<file path="config.mk">
export PLATFORM = ihp-sg13g2
export DESIGN_NAME = mem_access_sequencer_flat
export DESIGN_NICKNAME = d
export VERILOG_FILES = /design/src/rtl/mem_access_sequencer_if.sv /design/src/rtl/mem_access_sequencer.sv /design/src/flat_wrapper.sv
export SDC_FILE = /design/constraint.sdc
export NUM_CORES = 1
export LEC_CHECK = 0
export ABC_AREA = 0
export BUFFER_PORTS_ARGS = -buffer_cell sg13g2_buf_2
export CAP_MARGIN = 25
export CORE_ASPECT_RATIO = 1.25
export CORE_MARGIN = 35
export CORE_UTILIZATION = 44
export DETAILED_ROUTE_END_ITERATION = 10
export HOLD_SLACK_MARGIN = 0.02
export PLACE_DENSITY_LB_ADDON = 0.05
export SYNTH_ARGS = -nofsm -noshare
export SYNTH_HDL_FRONTEND = slang
export SYNTH_SLANG_ARGS = --single-unit
</file>
<file path="constraint.sdc">
create_clock -name clk -period 1.03 [get_ports clk]
set_input_delay 0.206 -clock clk [delete_from_list [all_inputs] [get_ports clk]]
set_output_delay 0.206 -clock clk [all_outputs]
set_load 0.02 [all_outputs]
</file>
<file path="src/rtl/mem_access_sequencer_if.sv">
// -----------------------------------------------------------------------------
// mem_access_sequencer_if
//
// Purpose:
//   Bundles the request/ready handshake between the memory-access sequencer
//   and the variable-latency data memory.
//
// Signals:
//   mem_req    - request to memory (sequencer -> memory)
//   mem_we     - 1 = write, 0 = read (sequencer -> memory)
//   mem_addr   - latched access address (sequencer -> memory)
//   mem_wdata  - latched store data (sequencer -> memory)
//   mem_ready  - memory completes the current request (memory -> sequencer)
//   mem_rdata  - read data, valid with mem_ready (memory -> sequencer)
//
// Modports:
//   master - the sequencer side
//   slave  - the memory side
// -----------------------------------------------------------------------------
interface mem_access_sequencer_if #(
    parameter int AW = 32,
    parameter int DW = 32
);

    logic          mem_req;
    logic          mem_we;
    logic [AW-1:0] mem_addr;
    logic [DW-1:0] mem_wdata;
    logic          mem_ready;
    logic [DW-1:0] mem_rdata;

    modport master (
        output mem_req,
        output mem_we,
        output mem_addr,
        output mem_wdata,
        input  mem_ready,
        input  mem_rdata
    );

    modport slave (
        input  mem_req,
        input  mem_we,
        input  mem_addr,
        input  mem_wdata,
        output mem_ready,
        output mem_rdata
    );

endinterface

</file>
<file path="src/rtl/mem_access_sequencer.sv">
// -----------------------------------------------------------------------------
// mem_access_sequencer
//
// Purpose:
//   Turns the single-cycle wmem/rmem strobes from the control unit into a held
//   request/ready handshake with a variable-latency data memory. The pipeline
//   is stalled for the whole access, and an access that sees no mem_ready for
//   TIMEOUT consecutive request cycles is aborted with a one-cycle err pulse.
//
// Parameters:
//   AW      - address width
//   DW      - data width
//   TIMEOUT - request cycles without mem_ready before abort (1..255)
//
// Ports:
//   clk         - clock, all state on the rising edge
//   rst         - synchronous active-high reset
//   wmem, rmem  - write / read strobes from the control unit (write wins)
//   addr, wdata - access address and store data, latched on acceptance
//   mem         - memory handshake (master modport of mem_access_sequencer_if)
//   stall       - freeze upstream pipeline registers
//   rdata_out   - captured load data, held until the next read or timeout
//   rdata_valid - one-cycle pulse when a read completes
//   err         - one-cycle pulse when an access times out
// -----------------------------------------------------------------------------
module mem_access_sequencer #(
    parameter int AW      = 32,
    parameter int DW      = 32,
    parameter int TIMEOUT = 15
) (
    input  logic                   clk,
    input  logic                   rst,
    input  logic                   wmem,
    input  logic                   rmem,
    input  logic [AW-1:0]          addr,
    input  logic [DW-1:0]          wdata,
    mem_access_sequencer_if.master mem,
    output logic                   stall,
    output logic [DW-1:0]          rdata_out,
    output logic                   rdata_valid,
    output logic                   err
);

    localparam int CW = $clog2(TIMEOUT + 1);

    // The counter holds the number of REQ cycles already spent waiting. When
    // it equals TIMEOUT-1 during a non-ready REQ cycle, that cycle is the
    // TIMEOUT-th one, so the next state is ERR.
    localparam logic [CW-1:0] CNT_LAST = CW'(TIMEOUT - 1);
    localparam logic [CW-1:0] CNT_MAX  = CW'(TIMEOUT);

    typedef enum logic [1:0] {
        IDLE = 2'd0,
        REQ  = 2'd1,
        DONE = 2'd2,
        ERR  = 2'd3
    } state_t;

    state_t        state_q, state_d;
    logic [CW-1:0] cnt_q, cnt_d;
    logic [AW-1:0] addr_q, addr_d;
    logic [DW-1:0] wdata_q, wdata_d;
    logic          we_q, we_d;
    logic [DW-1:0] rdata_q, rdata_d;

    // The memory sees only the latched request, so the upstream address and
    // data are free to change while the access is in flight.
    assign mem.mem_addr  = addr_q;
    assign mem.mem_wdata = wdata_q;
    assign mem.mem_we    = we_q;
    assign rdata_out     = rdata_q;

    // Next-state and output decode. Outputs are decoded from the state,
    // except that IDLE raises stall straight from the strobes so the
    // pipeline holds in the very cycle the access is accepted.
    always_comb begin
        state_d     = state_q;
        cnt_d       = cnt_q;
        addr_d      = addr_q;
        wdata_d     = wdata_q;
        we_d        = we_q;
        rdata_d     = rdata_q;
        stall       = 1'b0;
        mem.mem_req = 1'b0;
        rdata_valid = 1'b0;
        err         = 1'b0;

        case (state_q)
            IDLE: begin
                stall = wmem | rmem;
                if (wmem | rmem) begin
                    addr_d  = addr;
                    wdata_d = wdata;
                    we_d    = wmem;
                    cnt_d   = '0;
                    state_d = REQ;
                end
            end

            REQ: begin
                stall       = 1'b1;
                mem.mem_req = 1'b1;
                // Completion is checked first so a ready on the last allowed
                // cycle still finishes normally.
                if (mem.mem_ready) begin
                    if (!we_q) begin
                        rdata_d = mem.mem_rdata;
                    end
                    state_d = DONE;
                end else begin
                    if (cnt_q != CNT_MAX) begin
                        cnt_d = cnt_q + CW'(1);
                    end
                    // Clearing the load register on the way into ERR makes
                    // rdata_out read zero during the err pulse and after it.
                    if (cnt_q == CNT_LAST) begin
                        rdata_d = '0;
                        state_d = ERR;
                    end
                end
            end

            // Strobes seen here belong to the instruction just finished.
            DONE: begin
                rdata_valid = ~we_q;
                state_d     = IDLE;
            end

            ERR: begin
                err     = 1'b1;
                state_d = IDLE;
            end

            default: begin
                state_d = IDLE;
            end
        endcase
    end

    // State and datapath registers with synchronous reset.
    always_ff @(posedge clk) begin
        if (rst) begin
            state_q <= IDLE;
            cnt_q   <= '0;
            addr_q  <= '0;
            wdata_q <= '0;
            we_q    <= 1'b0;
            rdata_q <= '0;
        end else begin
            state_q <= state_d;
            cnt_q   <= cnt_d;
            addr_q  <= addr_d;
            wdata_q <= wdata_d;
            we_q    <= we_d;
            rdata_q <= rdata_d;
        end
    end

endmodule

</file>
<file path="src/flat_wrapper.sv">
// flat-port wrapper written by rule: the top's interface ports become plain ports
module mem_access_sequencer_flat 
#(
    parameter int AW      = 32,
    parameter int DW      = 32,
    parameter int TIMEOUT = 15
)
  (clk, rst, wmem, rmem, addr, wdata, stall, rdata_out, rdata_valid, err, mem_mem_req, mem_mem_we, mem_mem_addr, mem_mem_wdata, mem_mem_ready, mem_mem_rdata);
  mem_access_sequencer_if #(.AW(AW), .DW(DW)) mem_i ();
  input  logic clk;
  input  logic rst;
  input  logic wmem;
  input  logic rmem;
  input  logic [AW-1:0] addr;
  input  logic [DW-1:0] wdata;
  output logic stall;
  output logic [DW-1:0] rdata_out;
  output logic rdata_valid;
  output logic err;
  output wire logic [$bits(mem_i.mem_req)-1:0] mem_mem_req;
  output wire logic [$bits(mem_i.mem_we)-1:0] mem_mem_we;
  output wire logic [$bits(mem_i.mem_addr)-1:0] mem_mem_addr;
  output wire logic [$bits(mem_i.mem_wdata)-1:0] mem_mem_wdata;
  input wire logic [$bits(mem_i.mem_ready)-1:0] mem_mem_ready;
  input wire logic [$bits(mem_i.mem_rdata)-1:0] mem_mem_rdata;
  assign mem_mem_req = mem_i.mem_req;
  assign mem_mem_we = mem_i.mem_we;
  assign mem_mem_addr = mem_i.mem_addr;
  assign mem_mem_wdata = mem_i.mem_wdata;
  assign mem_i.mem_ready = mem_mem_ready;
  assign mem_i.mem_rdata = mem_mem_rdata;
  mem_access_sequencer #(.AW(AW), .DW(DW), .TIMEOUT(TIMEOUT)) u_core (.clk(clk), .rst(rst), .wmem(wmem), .rmem(rmem), .addr(addr), .wdata(wdata), .mem(mem_i), .stall(stall), .rdata_out(rdata_out), .rdata_valid(rdata_valid), .err(err));
endmodule
</file>
<file path="ihp-sg13g2_excerpts/config.mk">
# Some lines of ihp-sg13g2/config.mk
# The design's config.mk overrides what is set with ?=.
export DONT_USE_CELLS += \
sg13g2_lgcp_1 \
sg13g2_sighold \
sg13g2_slgcp_1 \
sg13g2_dfrbp_2
export IO_PLACER_V ?= Metal2
export IO_PLACER_H ?= Metal3
export CORE_MARGIN ?= 17.5
export PLACE_DENSITY ?= 0.65
export MIN_ROUTING_LAYER    ?= Metal2
export MAX_ROUTING_LAYER    ?= Metal5
</file>
<file path="ihp-sg13g2_excerpts/tech.lef">
# Some lines of ihp-sg13g2/lef/sg13g2_tech.lef
LAYER Metal1
  TYPE ROUTING ;
  DIRECTION HORIZONTAL ;
  PITCH 0.42 ;
  WIDTH 0.16 ;
END Metal1
LAYER Metal2
  TYPE ROUTING ;
  DIRECTION VERTICAL ;
  PITCH 0.48 ;
  WIDTH 0.20 ;
END Metal2
LAYER Metal3
  TYPE ROUTING ;
  DIRECTION HORIZONTAL ;
  PITCH 0.42 ;
  WIDTH 0.20 ;
END Metal3
LAYER Metal4
  TYPE ROUTING ;
  DIRECTION VERTICAL ;
  PITCH 0.48 ;
  WIDTH 0.20 ;
END Metal4
LAYER Metal5
  TYPE ROUTING ;
  DIRECTION HORIZONTAL ;
  PITCH 0.42 ;
  WIDTH 0.20 ;
END Metal5
# Some lines of ihp-sg13g2/lef/sg13g2_stdcell.lef
SITE CoreSite
  CLASS CORE ;
  SIZE 0.48 BY 3.78 ;
END CoreSite
</file>
<file path="ihp-sg13g2_excerpts/setRC.tcl">
# Some lines of ihp-sg13g2/setRC.tcl
# kohm/um and pF/um, for estimates until the routed wires are extracted.
set_layer_rc -layer Metal2 -resistance 2.53519E-03 -capacitance 1.69121E-04
set_layer_rc -layer Metal3 -resistance 1.54329E-03 -capacitance 1.82832E-04
set_layer_rc -layer Metal4 -resistance 6.31424E-04 -capacitance 1.66454E-04
set_layer_rc -layer Metal5 -resistance 6.84051E-04 -capacitance 8.57431E-05
set_wire_rc -signal -resistance 2.07259E-03 -capacitance 1.73072E-04
set_wire_rc -clock -resistance 2.48603E-03 -capacitance 1.44812E-04
</file>
<file path="ihp-sg13g2_excerpts/cells.lib">
/* Excerpt of the cell library that the flow read, with its values unchanged. Cells: for some kinds
   of gate, the type with the most total area after synthesis (run 1). Some cells of the worst setup
   path after synthesis (run 1) are included. Delay tables are given for some arcs of that path, cut
   to the rows and columns near its slews and loads. Further tables are examples, with their first
   few index points only. Everything else is left out. */
/* ihp-sg13g2/lib/sg13g2_stdcell_typ_1p20V_25C.lib */
library (sg13g2_stdcell_typ_1p20V_25C) {
  delay_model : table_lookup;
  capacitive_load_unit (1,pf);
  leakage_power_unit : "1pW";
  time_unit : "1ns";
  voltage_unit : "1V";
  nom_temperature : 25;
  nom_voltage : 1.2;
  operating_conditions (sg13g2_stdcell_typ_1p20V_25C) {
    process : 1;
    temperature : 25;
    voltage : 1.2;
  }
  power_lut_template (POWER_7x7ds1) {
    variable_1 : input_transition_time;
    variable_2 : total_output_net_capacitance;
  }
  lu_table_template (TIMING_DELAY_7x7ds1) {
    variable_1 : input_net_transition;
    variable_2 : total_output_net_capacitance;
  }
  power_lut_template (passive_POWER_7x1ds1) {
    variable_1 : input_transition_time;
  }
  cell (sg13g2_a21oi_1) {
    area : 9.072;
    cell_leakage_power : 114.477;
    pin (Y) {
      direction : "output";
      function : "!((A1*A2)+B1)";
    }
    pin (A1) {
      direction : "input";
      capacitance : 0.00301392;
    }
    pin (A2) {
      direction : "input";
      capacitance : 0.00304949;
    }
    pin (B1) {
      direction : "input";
      capacitance : 0.00287829;
    }
  }
  cell (sg13g2_buf_8) {
    area : 23.5872;
    pin (X) {
      direction : "output";
      function : "A";
      timing () {
        related_pin : "A";
        timing_sense : positive_unate;
        timing_type : combinational;
        cell_rise (TIMING_DELAY_7x7ds1) {
          index_1 ("0.0966, 0.174, 0.3294");
          index_2 ("0.001, 0.1872");
          values ( \
            "0.0936785, 0.167695", \
            "0.118276, 0.194256", \
            "0.153844, 0.234287" \
          );
        }
      }
    }
    pin (A) {
      direction : "input";
      capacitance : 0.00856578;
    }
  }
  cell (sg13g2_dfrbpq_1) {
    area : 48.9888;
    cell_leakage_power : 510.516;
    pin (Q) {
      direction : "output";
      function : "IQ";
      timing () {
        related_pin : "CLK";
        timing_sense : non_unate;
        timing_type : rising_edge;
        cell_fall (TIMING_DELAY_7x7ds1) {
          index_1 ("0.0186, 0.0966");
          index_2 ("0.001, 0.0234, 0.039");
          values ( \
            "0.154285, 0.209118, 0.243731", \
            "0.191894, 0.246853, 0.281603" \
          );
        }
      }
    }
    pin (CLK) {
      direction : "input";
      capacitance : 0.00276968;
      internal_power () {
        rise_power (passive_POWER_7x1ds1) {
          index_1 ("0.0186, 0.0966, 0.174");
          values ( \
            "0.0110468, 0.0106605, 0.0106869" \
          );
        }
      }
    }
    pin (D) {
      direction : "input";
      capacitance : 0.00141962;
    }
    pin (RESET_B) {
      direction : "input";
      capacitance : 0.00508666;
    }
    ff (IQ,IQN) {
      clear : "RESET_B'";
      clocked_on : "CLK";
      next_state : "D";
    }
  }
  cell (sg13g2_nand2_1) {
    area : 7.2576;
    cell_leakage_power : 81.2456;
    pin (Y) {
      direction : "output";
      function : "!(A*B)";
      internal_power () {
        related_pin : "B";
        rise_power (POWER_7x7ds1) {
          index_1 ("0.0186, 0.0966, 0.174");
          index_2 ("0.001, 0.0234");
          values ( \
            "0.00191815, 0.00206323", \
            "0.00176814, 0.00192937", \
            "0.00188254, 0.00186873" \
          );
        }
      }
    }
    pin (A) {
      direction : "input";
      capacitance : 0.00288593;
    }
    pin (B) {
      direction : "input";
      capacitance : 0.00297812;
    }
  }
  cell (sg13g2_nand2b_2) {
    area : 14.5152;
    pin (Y) {
      direction : "output";
      function : "!(!A_N*B)";
      timing () {
        related_pin : "A_N";
        timing_sense : positive_unate;
        timing_type : combinational;
        cell_fall (TIMING_DELAY_7x7ds1) {
          index_1 ("0.0186, 0.0966");
          index_2 ("0.001, 0.0468");
          values ( \
            "0.0842136, 0.188233", \
            "0.122387, 0.226631" \
          );
        }
      }
    }
    pin (A_N) {
      direction : "input";
      capacitance : 0.00219968;
    }
    pin (B) {
      direction : "input";
      capacitance : 0.00561566;
    }
  }
  cell (sg13g2_nor4_2) {
    area : 21.7728;
    pin (Y) {
      direction : "output";
      function : "!(A+B+C+D)";
      timing () {
        related_pin : "D";
        timing_sense : negative_unate;
        timing_type : combinational;
        cell_rise (TIMING_DELAY_7x7ds1) {
          index_1 ("0.0186, 0.0966, 0.174");
          index_2 ("0.001, 0.0468, 0.078");
          values ( \
            "0.0622659, 0.339914, 0.524625", \
            "0.0865372, 0.365531, 0.550956", \
            "0.10441, 0.392836, 0.578081" \
          );
        }
      }
    }
    pin (A) {
      direction : "input";
      capacitance : 0.00575888;
    }
    pin (B) {
      direction : "input";
      capacitance : 0.00571716;
    }
    pin (C) {
      direction : "input";
      capacitance : 0.00567206;
    }
    pin (D) {
      direction : "input";
      capacitance : 0.00553397;
    }
  }
}
</file>
Cells and area after synthesis (run 1), for the excerpt's cell types
- instances and area (cell ; count ; total area (µm²)):
    dfrbpq_1 ; 103 ; 5045.8
    nand2_1 ; 163 ; 1183.0
    a21oi_1 ; 70 ; 635.0
    buf_8 ; 8 ; 188.7
    nor4_2 ; 1 ; 21.8
    nand2b_2 ; 1 ; 14.5
    other types (16) ; 121 ; 1063.2
    total ; 467 ; 8152.0

Cell delays on the worst setup path before layout (run 1)
OpenSTA, ideal clock, no wires.
- path type: reg2reg
- clock arrival at the launching flip-flop: 0.0000 ns
- arcs (cell ; timing arc ; edge in and out ; input slew (ns) ; fanout ; load (pF) ; cell delay (ns)):
    dfrbpq_1 ; CLK->Q ; rise->fall ; 0.0000 ; 5 ; 0.0134 ; 0.1757
    nand2b_2 ; A_N->Y ; fall->fall ; 0.0500 ; 6 ; 0.0199 ; 0.1425
    nor4_2 ; D->Y ; fall->rise ; 0.0808 ; 5 ; 0.0323 ; 0.2722
    buf_8 ; A->X ; rise->rise ; 0.3276 ; 10 ; 0.0310 ; 0.1664
    nand2_1 ; B->Y ; rise->fall ; 0.0426 ; 1 ; 0.0031 ; 0.0518
    o21ai_1 ; B1->Y ; fall->rise ; 0.0327 ; 1 ; 0.0014 ; 0.0320
- data arrival time: 0.8406 ns
- data required time: 0.9030 ns
- path slack: 0.0624 ns

==> results of run 1 <==
==> power by group <==
part,internal (mW),switching (mW)
Combinational,0.568,0.660
Clock,2.35,1.16
Sequential,5.73,0.0790
==> final timing paths <==
kind / endpoint / cells after the start / slack (ps)
hold / removal: u_core.rdata_out[15] / 3 / 70
setup reg to reg: u_core.mem.mem_wdata[6] / 8 / -20
setup / recovery: rdata_valid / 5 / -40
hold reg to reg: u_core.mem.mem_wdata[25] / 2 / 300
==> cell usage after synthesis <==
library cell | n | area (um^2)
a21oi_1 | 70 | 635
a22oi_1 | 2 | 21.7
and2_1 | 3 | 27.2
buf_1 | 17 | 123
buf_2 | 6 | 54.4
buf_4 | 1 | 14.5
buf_8 | 8 | 189
dfrbpq_1 | 103 | 5050
inv_1 | 3 | 16.3
nand2_1 | 163 | 1180
nand2b_1 | 34 | 308
nand2b_2 | 1 | 14.5
nand3_1 | 1 | 9.07
nand4_1 | 1 | 10.9
nor2_1 | 6 | 43.5
nor2b_1 | 3 | 27.2
nor2b_2 | 2 | 25.4
nor3_1 | 6 | 54.4
nor4_1 | 1 | 10.9
nor4_2 | 1 | 21.8
o21ai_1 | 34 | 308
tiehi | 1 | 7.26
==> state kept, by name (all words and copies together) (netlist names) <==
register and cells:
u_core.mem.mem_addr 32, u_core.mem.mem_wdata 32, u_core.rdata_out 32, u_core.cnt_q 4, u_core.state_q 2, u_core.mem.mem_we 1
==> kinds of logic after synthesis <==
| group | after synthesis |
|---|---|
| other | 1 |
| AOI/OAI and AO/OA | 106 |
| and+or+nand+nor | 222 |
| buffers and inverters | 35 |
| DFF | 103 |
==> stage by stage <==
stage | setup WS (ps) | utilization | TNS, ps | cell area, um^2
global placement | -41.6 | 0.618 | -1340 | 11100
CTS | -37.9 | 0.671 | -556 | 12000
global route | -98.2 | 0.691 | -3340 | 12400
floorplan | 62.4 | - | 0 | 8890
detailed placement | -56.4 | 0.618 | -1140 | 11100
finish | -38.5 | 0.691 | -206 | 12400
==> layout make-up <==
cell class,instances,area share
clock buffer,17,0.0606
clock inverter,9,0.00396
inverter,3,0.00161
multi-input combinational,328,0.228
sequential,103,0.408
tie,103,0.0604
timing repair buffer,282,0.238
==> metal layers <==
layer | vias up | share of wire
Metal1 | 2250 | -
Metal2 | 1787 | 0.55
Metal5 | - | 0
Metal4 | 0 | 0.0027
Metal3 | 15 | 0.45
==> repair_timing <==
item | CTS | global route
setup buffers | 9 | 8
gates cloned | 0 | 0
pin swaps | 2 | 42
gates resized for setup | 16 | 49
endpoints found under the setup margin | 16 | 89
hold endpoints to repair | 0 | 0
==> critical path, cell delays in order (launching register included) <==
cell      delay [ps]
dfrbpq_2         190
buf_1             90
buf_8             80
inv_2             20
nor3_2            60
buf_2            120
==> summary.md, run 1 <==
| Metric | Value |
|---|---|
| Status | finished, violations left |
| Failing checks | max-fanout violations, negative setup slack |
| Worst slew pin tran | 170 ps |
| Crit path time final | 1070 ps |
| Startpoint types | register |
| Final worst slack | -38.5 ps |
| Netlist cell types | 22 |
| Die Wd | 192 um |
| Post-synthesis cell area | 0.00815 mm^2 |
| DRT Wirelength | 22700 um |
| R2R Path Start | u_core.state_q[1] |
| Vias per inst | 4.80 |
| Rows | 39 |
| Metal2 GRT Util | 0.168 |
| Reg area | 0.00505 mm^2 |
| Total gr overflow | 0 |
| VDD IR max | 0.0211 V |
| Min Hold Slack | 68.5 ps |
| Placed cell count | 803 |
| Commonest non-fill, non-tap cell in the layout | buf_2 |
| Overall power | 10.5 mW |
| Via count | 4052 |
| Initial antenna violation count | 0 |
| CTS clock-pin slew for the worst setup and hold paths | 30 ps |
| Port-buffer cells | 201 |
| DR DRC count | 0 |
| Ys Warns | 1 |
| Rel. slew slack | 0.932 |
| RSZ-0062 raised after global routing | yes |
| Vias in the first global route | 4321 |
| Nature of the critical path endpoint | primary output |
| Multi-input logic area | 0.00282 mm^2 |
| Mux share of post-synthesis cell area | 0 |
| Post-synthesis xor/xnor area fraction | 0 |
| Hold Vio Cnt, Final | 0 |
| All-Layer GR Usage | 0.0691 |
| Cts bufs inserted | 17 |
| Metal3 Track Usage GR | 0.114 |
| Synth Instances | 467 |
| Ant diodes | 0 |
| 1st-iter DRT viols | 173 |
| Simple logic cell fraction of the synthesized area | 0.213 |
| First-pass GRT wire length | 31800 um |
| I/O pins | 202 |
| Hpwl dp | 19000 um |
| Htree depth | 4 |
| Final setup vio count | 16 |
| Core box area | 0.0179 mm^2 |
| CP arrival | 860 ps |
| Share of layout cells above drive strength 1 | 0.349 |
| Metal4 Use GR | 0 |
| Final Non-Filler Cells | 845 |
| Root Buffer | buf_8 |
| P_leak | 439 nW |
| Skew-Pair Late Insertion Delay | 300 ps |
| Remaining antenna violation count | 0 |
| Die outline height | 222 um |
| P&R area growth vs syn | 51.8% |
| Initial core utilization | 0.455 |
| Crit share post-route | 1.04 |
| Tapcell count | 0 |
| Hold path start | mem_mem_rdata[15] |
| Pwr/cell area | 852 mW/mm^2 |
| Hold WC Path Type | input port to register |
| Mean Syn Cell Area | 17.5 um^2 |
| Die ar. | 0.0426 mm^2 |
| Routed length on Metal3 | 10300 um |
| Max_cap viols | 0 |
| Setup crit start | u_core.state_q[1] |
| FILL cells | 875 |
| Hold_buf cts | 0 |
| Routed len/inst | 26.9 um |
| Critical Path RT | 820 ps |
| Clk sink count | 103 |
| Max-fanout violation count | 1 |
| First-pass detailed-route iteration total | 4 |
| WL Metal4 | 61 um |
| Largest family of logic cells by synthesized area | simple AND/OR/NAND/NOR gates |
| Worst-path fanout max | 3 |
| Critical path type | register to primary output |
| Busiest grt layer | Metal2 |
| Metal2 WL | 12400 um |
| Largest net degree at the start of global routing | 17 |
| Max Freq | 936 MHz |
| Clock Tree Buf Depth | 2 |
| Most frequent cells in the layout | buf_2 (210), nand2_1 (135), tiehi (103) |
| Post-synthesis sequential area ratio | 0.619 |
| Complex-gate fraction of the synthesized area | 0.118 |
| Seq cells post-synth | 103 |
| GPL Wtd Cong | 0.581 |
| TritonCTS clock tree | done |
| Nets | 939 |
| Clk_skew | 2.93 ps |
| Max-slew violations | 0 |
Power figures use the tool's default switching activity.
==> run 2, diff against run 1 <==
--- a/config.mk
+++ b/config.mk
@@ -14,6 +14,7 @@
 export DETAILED_ROUTE_END_ITERATION = 10
 export HOLD_SLACK_MARGIN = 0.02
 export PLACE_DENSITY_LB_ADDON = 0.05
+export SETUP_SLACK_MARGIN = 0.3
 export SYNTH_ARGS = -nofsm -noshare
 export SYNTH_HDL_FRONTEND = slang
 export SYNTH_SLANG_ARGS = --single-unit
==> summary.md, run 2 (synthesized netlist as in run 1, its figures left out) <==
| Metric | Value |
|---|---|
| Status | finished, violations left (unchanged) |
| Failing checks | max-fanout violations, negative setup slack (unchanged) |
| Root Buffer | buf_8 (unchanged) |
| Crit share post-route | 1.11 (was 1.04) |
| Die Wd | 192 um (unchanged) |
| Rel. slew slack | 0.907 (was 0.932) |
| P&R area growth vs syn | 94.0% (was 51.8%) |
| Rows | 39 (unchanged) |
| Hold WC Path Type | input port to register (unchanged) |
| CTS clock-pin slew for the worst setup and hold paths | 30 ps (about the same) |
| Post-Route Utilization | 0.884 (was 0.691) |
| Final setup vio count | 53 (was 16) |
| Worst slew pin tran | 233 ps (was 170 ps) |
| Initial antenna violation count | 0 (unchanged) |
| GPL Wtd Cong | 0.590 (was 0.581) |
| R2R Setup Slk | -110 ps (was -20 ps) |
| Setup TNS | -2890 ps (was -206 ps) |
| P_leak | 353 nW (was 439 nW) |
| Vias in the first global route | 4874 (was 4321) |
| Max-fanout violation count | 1 (unchanged) |
| Nets | 1043 (was 939) |
| Htree depth | 4 (unchanged) |
| Share of layout cells above drive strength 1 | 0.552 (was 0.349) |
| Most frequent cells in the layout | buf_8 (128), buf_2 (126), buf_1 (115) (was buf_2 (210), nand2_1 (135), tiehi (103)) |
| Via count | 5265 (was 4052) |
| Startpoint types | register (unchanged) |
| Crit path time final | 1150 ps (was 1070 ps) |
| Clk sink count | 103 (unchanged) |
| Cts bufs inserted | 17 (unchanged) |
| Routed len/inst | 35.0 um (was 26.9 um) |
| Port-buffer cells | 201 (unchanged) |
| DR DRC count | 0 (unchanged) |
| Max Freq | 871 MHz (was 936 MHz) |
| First-pass detailed-route iteration total | 4 (unchanged) |
| Placed cell count | 799 (was 803) |
| DRT Wirelength | 33200 um (was 22700 um) |
| Total gr overflow | 0 (unchanged) |
| 1st-iter DRT viols | 485 (was 173) |
| Routed length on Metal3 | 13000 um (was 10300 um) |
| Final Non-Filler Cells | 949 (was 845) |
| Worst-path fanout max | 2 (was 3) |
| Hpwl dp | 19100 um (was 19000 um) |
| Clock Tree Buf Depth | 2 (unchanged) |
| Final worst slack | -118 ps (was -38.5 ps) |
| Remaining antenna violation count | 0 (unchanged) |
| Vias per inst | 5.55 (was 4.80) |
| Overall power | 11.8 mW (was 10.5 mW) |
| WL Metal4 | 2200 um (was 61 um) |
| Critical Path RT | 820 ps (about the same) |
| Ant diodes | 0 (unchanged) |
| Highest metal layer with signal wires | Metal4 (unchanged) |
| CP arrival | 940 ps (was 860 ps) |
| Skew-Pair Late Insertion Delay | 300 ps (about the same) |
| Dpl cell area | 0.0110 mm^2 (was 0.0111 mm^2) |
| Die ar. | 0.0426 mm^2 (unchanged) |
| Core box area | 0.0179 mm^2 (unchanged) |
| Hold Vio Cnt, Final | 0 (unchanged) |
| Commonest non-fill, non-tap cell in the layout | buf_8 (was buf_2) |
| Critical path type | register to primary output (unchanged) |
| VDD IR max | 0.0137 V (was 0.0211 V) |
| Max_cap viols | 0 (unchanged) |
| Die outline height | 222 um (unchanged) |
| Nature of the critical path endpoint | primary output (unchanged) |
| TritonCTS clock tree | done (unchanged) |
| Final instance area | 0.0158 mm^2 (was 0.0124 mm^2) |
| I/O pins | 202 (unchanged) |
| Clk_skew | 7.50 ps (was 2.93 ps) |
| Initial core utilization | 0.455 (unchanged) |
| RSZ-0062 raised after global routing | yes (unchanged) |
| Tapcell count | 0 (unchanged) |
| Max-slew violations | 0 (unchanged) |
| First-pass GRT wire length | 39600 um (was 31800 um) |
| Metal2 WL | 18000 um (was 12400 um) |
| All-Layer GR Usage | 0.0865 (was 0.0691) |
| Pwr/cell area | 746 mW/mm^2 (was 852 mW/mm^2) |
| Largest net degree at the start of global routing | 17 (unchanged) |
## run 2: changes by cell type in the layout (fill, tap and decap cells not counted), sizes merged
cell	before	now
buf	299	403
## run 2: layout make-up
cell class,instances,area [um^2]
inverter,3,29.0
clock buffer,17,749
timing repair buffer,386,5700
clock inverter,9,49.0
sequential,103,5220
tie,103,748
multi-input combinational,328,3320
fill,467,2080
## run 2: critical path: stages (launching register included)
cell and delay, ps:
dfrbpq_2 190, nor2_2 70, nand2b_1 90, buf_1 100, buf_8 80, nand2_2 40
buf_8 80
## run 2: metal layers
metal,global-route usage,vias to the layer above
Metal1,-,2460
Metal2,0.230,2543
Metal3,0.125,262
Metal4,0.00279,0
Metal5,0,-
## run 2: worst paths after layout
kind	startpoint	end	cells past startpoint
max	u_core.state_q[0]	stall	6
min	mem_mem_rdata[0]	u_core.rdata_out[0]	3
max reg2reg	u_core.state_q[0]	u_core.mem.mem_addr[6]	11
min reg2reg	u_core.rdata_out[12]	u_core.rdata_out[12]	2
## run 2: per-stage QoR
step | hold slack, ps | worst slack (ps)
6_report | 69.0 | -118
5_1_grt | 47.1 | -167
4_1_cts | 48.4 | -63.4
3_5_place_dp | 289 | -33.0
3_3_place_gp | 283 | -21.6
2_1_floorplan | 286 | 73.5
## run 2: repair_timing
action                     in CTS  in global routing
resized for setup             327                105
pin swaps                      38                 55
hold buffers                    0                  0
gates cloned                    0                  0
setup buffers                  83                 41
setup endpoints to repair     203                204
## run 2: where the power goes
part	switching [mW]	internal, mW	total (mW)
logic	0.972	1.27	2.24
clock network	1.26	2.35	3.61
registers	0.147	5.80	5.95
==> run 3, diff against run 2 <==
--- a/config.mk
+++ b/config.mk
@@ -5,12 +5,13 @@
 export SDC_FILE = /design/constraint.sdc
 export NUM_CORES = 1
 export LEC_CHECK = 0
-export ABC_AREA = 0
+export ABC_AREA = 1
+export ABC_CLOCK_PERIOD_IN_PS = 1030
 export BUFFER_PORTS_ARGS = -buffer_cell sg13g2_buf_2
 export CAP_MARGIN = 25
 export CORE_ASPECT_RATIO = 1.25
 export CORE_MARGIN = 35
-export CORE_UTILIZATION = 44
+export CORE_UTILIZATION = 45
 export DETAILED_ROUTE_END_ITERATION = 10
 export HOLD_SLACK_MARGIN = 0.02
 export PLACE_DENSITY_LB_ADDON = 0.05
==> summary.md, run 3 <==
| Metric | Value |
|---|---|
| Seq cells post-synth | 103 (unchanged) |
| Switch share | 0.194 (was 0.202) |
| CP arrival | 1250 ps (was 940 ps) |
| Max-fanout violation count | 1 (unchanged) |
| Most frequent cells in the layout | buf_8 (126), buf_2 (118), tiehi (103) (was buf_8 (128), buf_2 (126), buf_1 (115)) |
| Worst slew pin tran | 258 ps (was 233 ps) |
| Startpoint types | register (unchanged) |
| Largest net degree at the start of global routing | 17 (unchanged) |
| Die Wd | 192 um (about the same) |
| Vias per inst | 4.87 (was 5.55) |
| Most frequent cells after synthesis | dfrbpq_1 (103), inv_1 (74), a21oi_1 (70), o21ai_1 (65), nand2_1 (50) (was nand2_1 (163), dfrbpq_1 (103), a21oi_1 (70), nand2b_1 (34), o21ai_1 (34)) |
| Count leader, synth | dfrbpq_1 (was nand2_1) |
| Max-slew violations | 0 (unchanged) |
| Rows | 39 (unchanged) |
| VDD IR max | 0.0399 V (was 0.0137 V) |
| Complex-gate fraction of the synthesized area | 0.198 (was 0.118) |
| Ys Warns | 1 (unchanged) |
| Crit path time final | 1070 ps (was 1150 ps) |
| Post-synth top flop | dfrbpq_1 (unchanged) |
| P_leak | 379 nW (was 353 nW) |
| Synth Instances | 479 (was 467) |
| DR DRC count | 0 (unchanged) |
| All-Layer GR Usage | 0.0770 (was 0.0865) |
| First-pass detailed-route iteration total | 4 (unchanged) |
| Synth area leaders | dfrbpq_1 (60%), a21oi_1 (7.6%), o21ai_1 (7.0%) (was dfrbpq_1 (62%), nand2_1 (15%), a21oi_1 (7.8%)) |
| Cts bufs inserted | 17 (unchanged) |
| Post-place setup slack | -16.3 ps (was -33.0 ps) |
| Die outline height | 223 um (was 222 um) |
| GPL Wtd Cong | 0.597 (was 0.590) |
| Int Pwr | 9.43 mW (was 9.42 mW) |
| Hold WC Path Type | input port to register (unchanged) |
| Routed len/inst | 27.8 um (was 35.0 um) |
| Root Buffer | buf_8 (unchanged) |
| Yosys top cell area share | 0.602 (was 0.619) |
| Via count | 4553 (was 5265) |
| Min Hold Slack | 72.2 ps (was 69.0 ps) |
| 1st-iter DRT viols | 256 (was 485) |
| P&R area growth vs syn | 77.9% (was 94.0%) |
| Mux share of post-synthesis cell area | 0 (unchanged) |
| Sw Pwr | 2.26 mW (was 2.38 mW) |
| Hpwl dp | 18900 um (was 19100 um) |
| RSZ-0062 raised after global routing | yes (unchanged) |
| WL Metal4 | 401 um (was 2200 um) |
| Crit share post-route | 1.04 (was 1.11) |
| Remaining antenna violation count | 0 (unchanged) |
| Core box area | 0.0180 mm^2 (was 0.0179 mm^2) |
| Initial core utilization | 0.466 (was 0.455) |
| Post-synthesis sequential area ratio | 0.602 (was 0.619) |
| Pwr/cell area | 784 mW/mm^2 (was 746 mW/mm^2) |
| CP max stage cell | dfrbpq_2 (unchanged) |
| TritonCTS clock tree | done (unchanged) |
| CP Cell Sequence | nor2_2 > nand2_2 > buf_2 > buf_8 > buf_4 > buf_4 > o21ai_1 > a21oi_1 (was nor2_2 > nand2b_1 > buf_1 > buf_8 > nand2_2 > buf_8) |
| Final setup vio count | 5 (was 53) |
| Post-synthesis cell area | 0.00838 mm^2 (was 0.00815 mm^2) |
| Critical path type | register to register (was register to primary output) |
| Worst-path fanout max | 8 (was 2) |
| Nets | 1028 (was 1043) |
| Final worst slack | -41.7 ps (was -118 ps) |
| DRT Wirelength | 26000 um (was 33200 um) |
| First-pass GRT wire length | 35500 um (was 39600 um) |
| Share of layout cells above drive strength 1 | 0.494 (was 0.552) |
| Largest area contributor in the netlist | dfrbpq_1 (unchanged) |
| Skew-Pair Late Insertion Delay | 300 ps (about the same) |
| Ant diodes | 0 (unchanged) |
| Part of the power in registers | 0.519 (was 0.504) |
| Simple logic cell fraction of the synthesized area | 0.106 (was 0.213) |
| Netlist cell types | 21 (was 22) |
| Largest family of logic cells by synthesized area | compound AO/OA/AOI/OAI gates (was simple AND/OR/NAND/NOR gates) |
| Rel. slew slack | 0.897 (was 0.907) |
| Tapcell count | 0 (unchanged) |
| Max Freq | 933 MHz (was 871 MHz) |
| Clk sink count | 103 (unchanged) |
| Total gr overflow | 0 (unchanged) |
| Max incr delay on CP | 200 ps (was 190 ps) |
| CTS clock-pin slew for the worst setup and hold paths | 30 ps (about the same) |
| Failing checks | max-fanout violations, negative setup slack (unchanged) |
| Clock Tree Buf Depth | 2 (unchanged) |
| Status | finished, violations left (unchanged) |
| Clk_skew | 6.04 ps (was 7.50 ps) |
| Die ar. | 0.0427 mm^2 (was 0.0426 mm^2) |
| Post-synthesis xor/xnor area fraction | 0 (unchanged) |
| Routed length on Metal3 | 10800 um (was 13000 um) |
| Critical Path Most Common Cell | buf_4 (was buf_8) |
| Critical Path RT | 1210 ps (was 820 ps) |
| Metal2 WL | 14800 um (was 18000 um) |
| Nature of the critical path endpoint | register (was primary output) |
| Max_cap viols | 0 (unchanged) |
| Commonest non-fill, non-tap cell in the layout | buf_8 (unchanged) |
| Clock power frac | 0.303 (was 0.306) |
| Hold Vio Cnt, Final | 0 (unchanged) |
| Mean Syn Cell Area | 17.5 um^2 (about the same) |
| Htree depth | 4 (unchanged) |
| Initial antenna violation count | 0 (unchanged) |
| Vias in the first global route | 4664 (was 4874) |
| Port-buffer cells | 201 (unchanged) |
| I/O pins | 202 (unchanged) |
| Logic pwr share | 0.178 (was 0.190) |
==> run 3: changes by cell type in the layout (fill, tap and decap cells not counted), sizes merged, moves of 3 or more <==
cell / delta
nand2b: -35
nand3: +4
a21oi: +30
buf: -27
inv: +74
and2: -3
o21ai: +31
nand2: -81
nor3: -3
==> run 3: layer usage <==
layer	vias up	GRT usage	share of wire
Metal1	2417	-	-
Metal2	2076	0.198	0.57
Metal3	60	0.118	0.42
Metal4	0	0.00114	0.015
Metal5	-	0	0
==> run 3: timing repair <==
action	in CTS	in global routing
endpoints found under the hold margin	0	0
pin swaps	27	22
resized for setup	260	18
setup endpoints to repair	203	203
gates cloned	0	0
setup buffers	54	39
hold buffers	0	0
==> run 3: worst max-delay path: cells and delay by family (launching register included) <==
family / cells / cell delay (ps)
DFF: 1 / 200
and+or+nand+nor: 2 / 150
AOI/OAI and AO/OA: 2 / 200
buffers and inverters: 4 / 390
==> run 3: path summary, 6_finish.rpt <==
kind	start	slack, ps	end	cells after the start
max	u_core.state_q[0]	-40	u_core.mem.mem_addr[25]	8
min	mem_mem_rdata[20]	70	u_core.rdata_out[20]	3
max reg2reg	u_core.state_q[0]	-40	u_core.mem.mem_addr[25]	8
min reg2reg	u_core.cnt_q[3]	290	u_core.cnt_q[3]	2
==> run 3: per-stage QoR <==
step / std cells / cell area, um^2 / power [mW] / setup TNS (ps) / util
finish: 934 / 14900 / 11.7 / -89.7 / 0.830
global route: 934 / 14900 / 12.0 / -769 / 0.830
global placement: 815 / 11400 / 7.25 / 0 / 0.632
detailed placement: 815 / 11400 / 7.28 / -43.6 / 0.632
floorplan: 581 / 9470 / 6.76 / 0 / -
CTS: 895 / 14500 / 11.6 / -31.3 / 0.809
==> run 3: power groups by stage <==
stage	Sequential [mW]	Clock (mW)	Combinational, mW
4_1_cts	6.06	3.58	1.96
3_5_place_dp	5.96	0	1.32
2_1_floorplan	6.12	0	0.637
6_report	6.07	3.54	2.08
5_1_grt	6.09	3.74	2.22
3_3_place_gp	5.95	0	1.30
==> run 3: layout make-up <==
| type | instances | area, um^2 |
|---|---|---|
| fillers | 598 | 3060 |
| multi-input cells | 266 | 2650 |
| tie cells | 103 | 748 |
| inverters | 77 | 439 |
| clock inverters | 9 | 49.0 |
| clock buffers | 17 | 749 |
| repair buffers | 359 | 5050 |
| flip-flops and latches | 103 | 5220 |
==> run 3: cell families (layout without fill, tap and decap cells) <==
| logic type | Yosys count | in the layout |
|---|---|---|
| buffers and inverters | 109 | 462 |
| other | 1 | 103 |
| AOI/OAI and AO/OA | 165 | 165 |
| and+or+nand+nor | 101 | 101 |
| DFF | 103 | 103 |
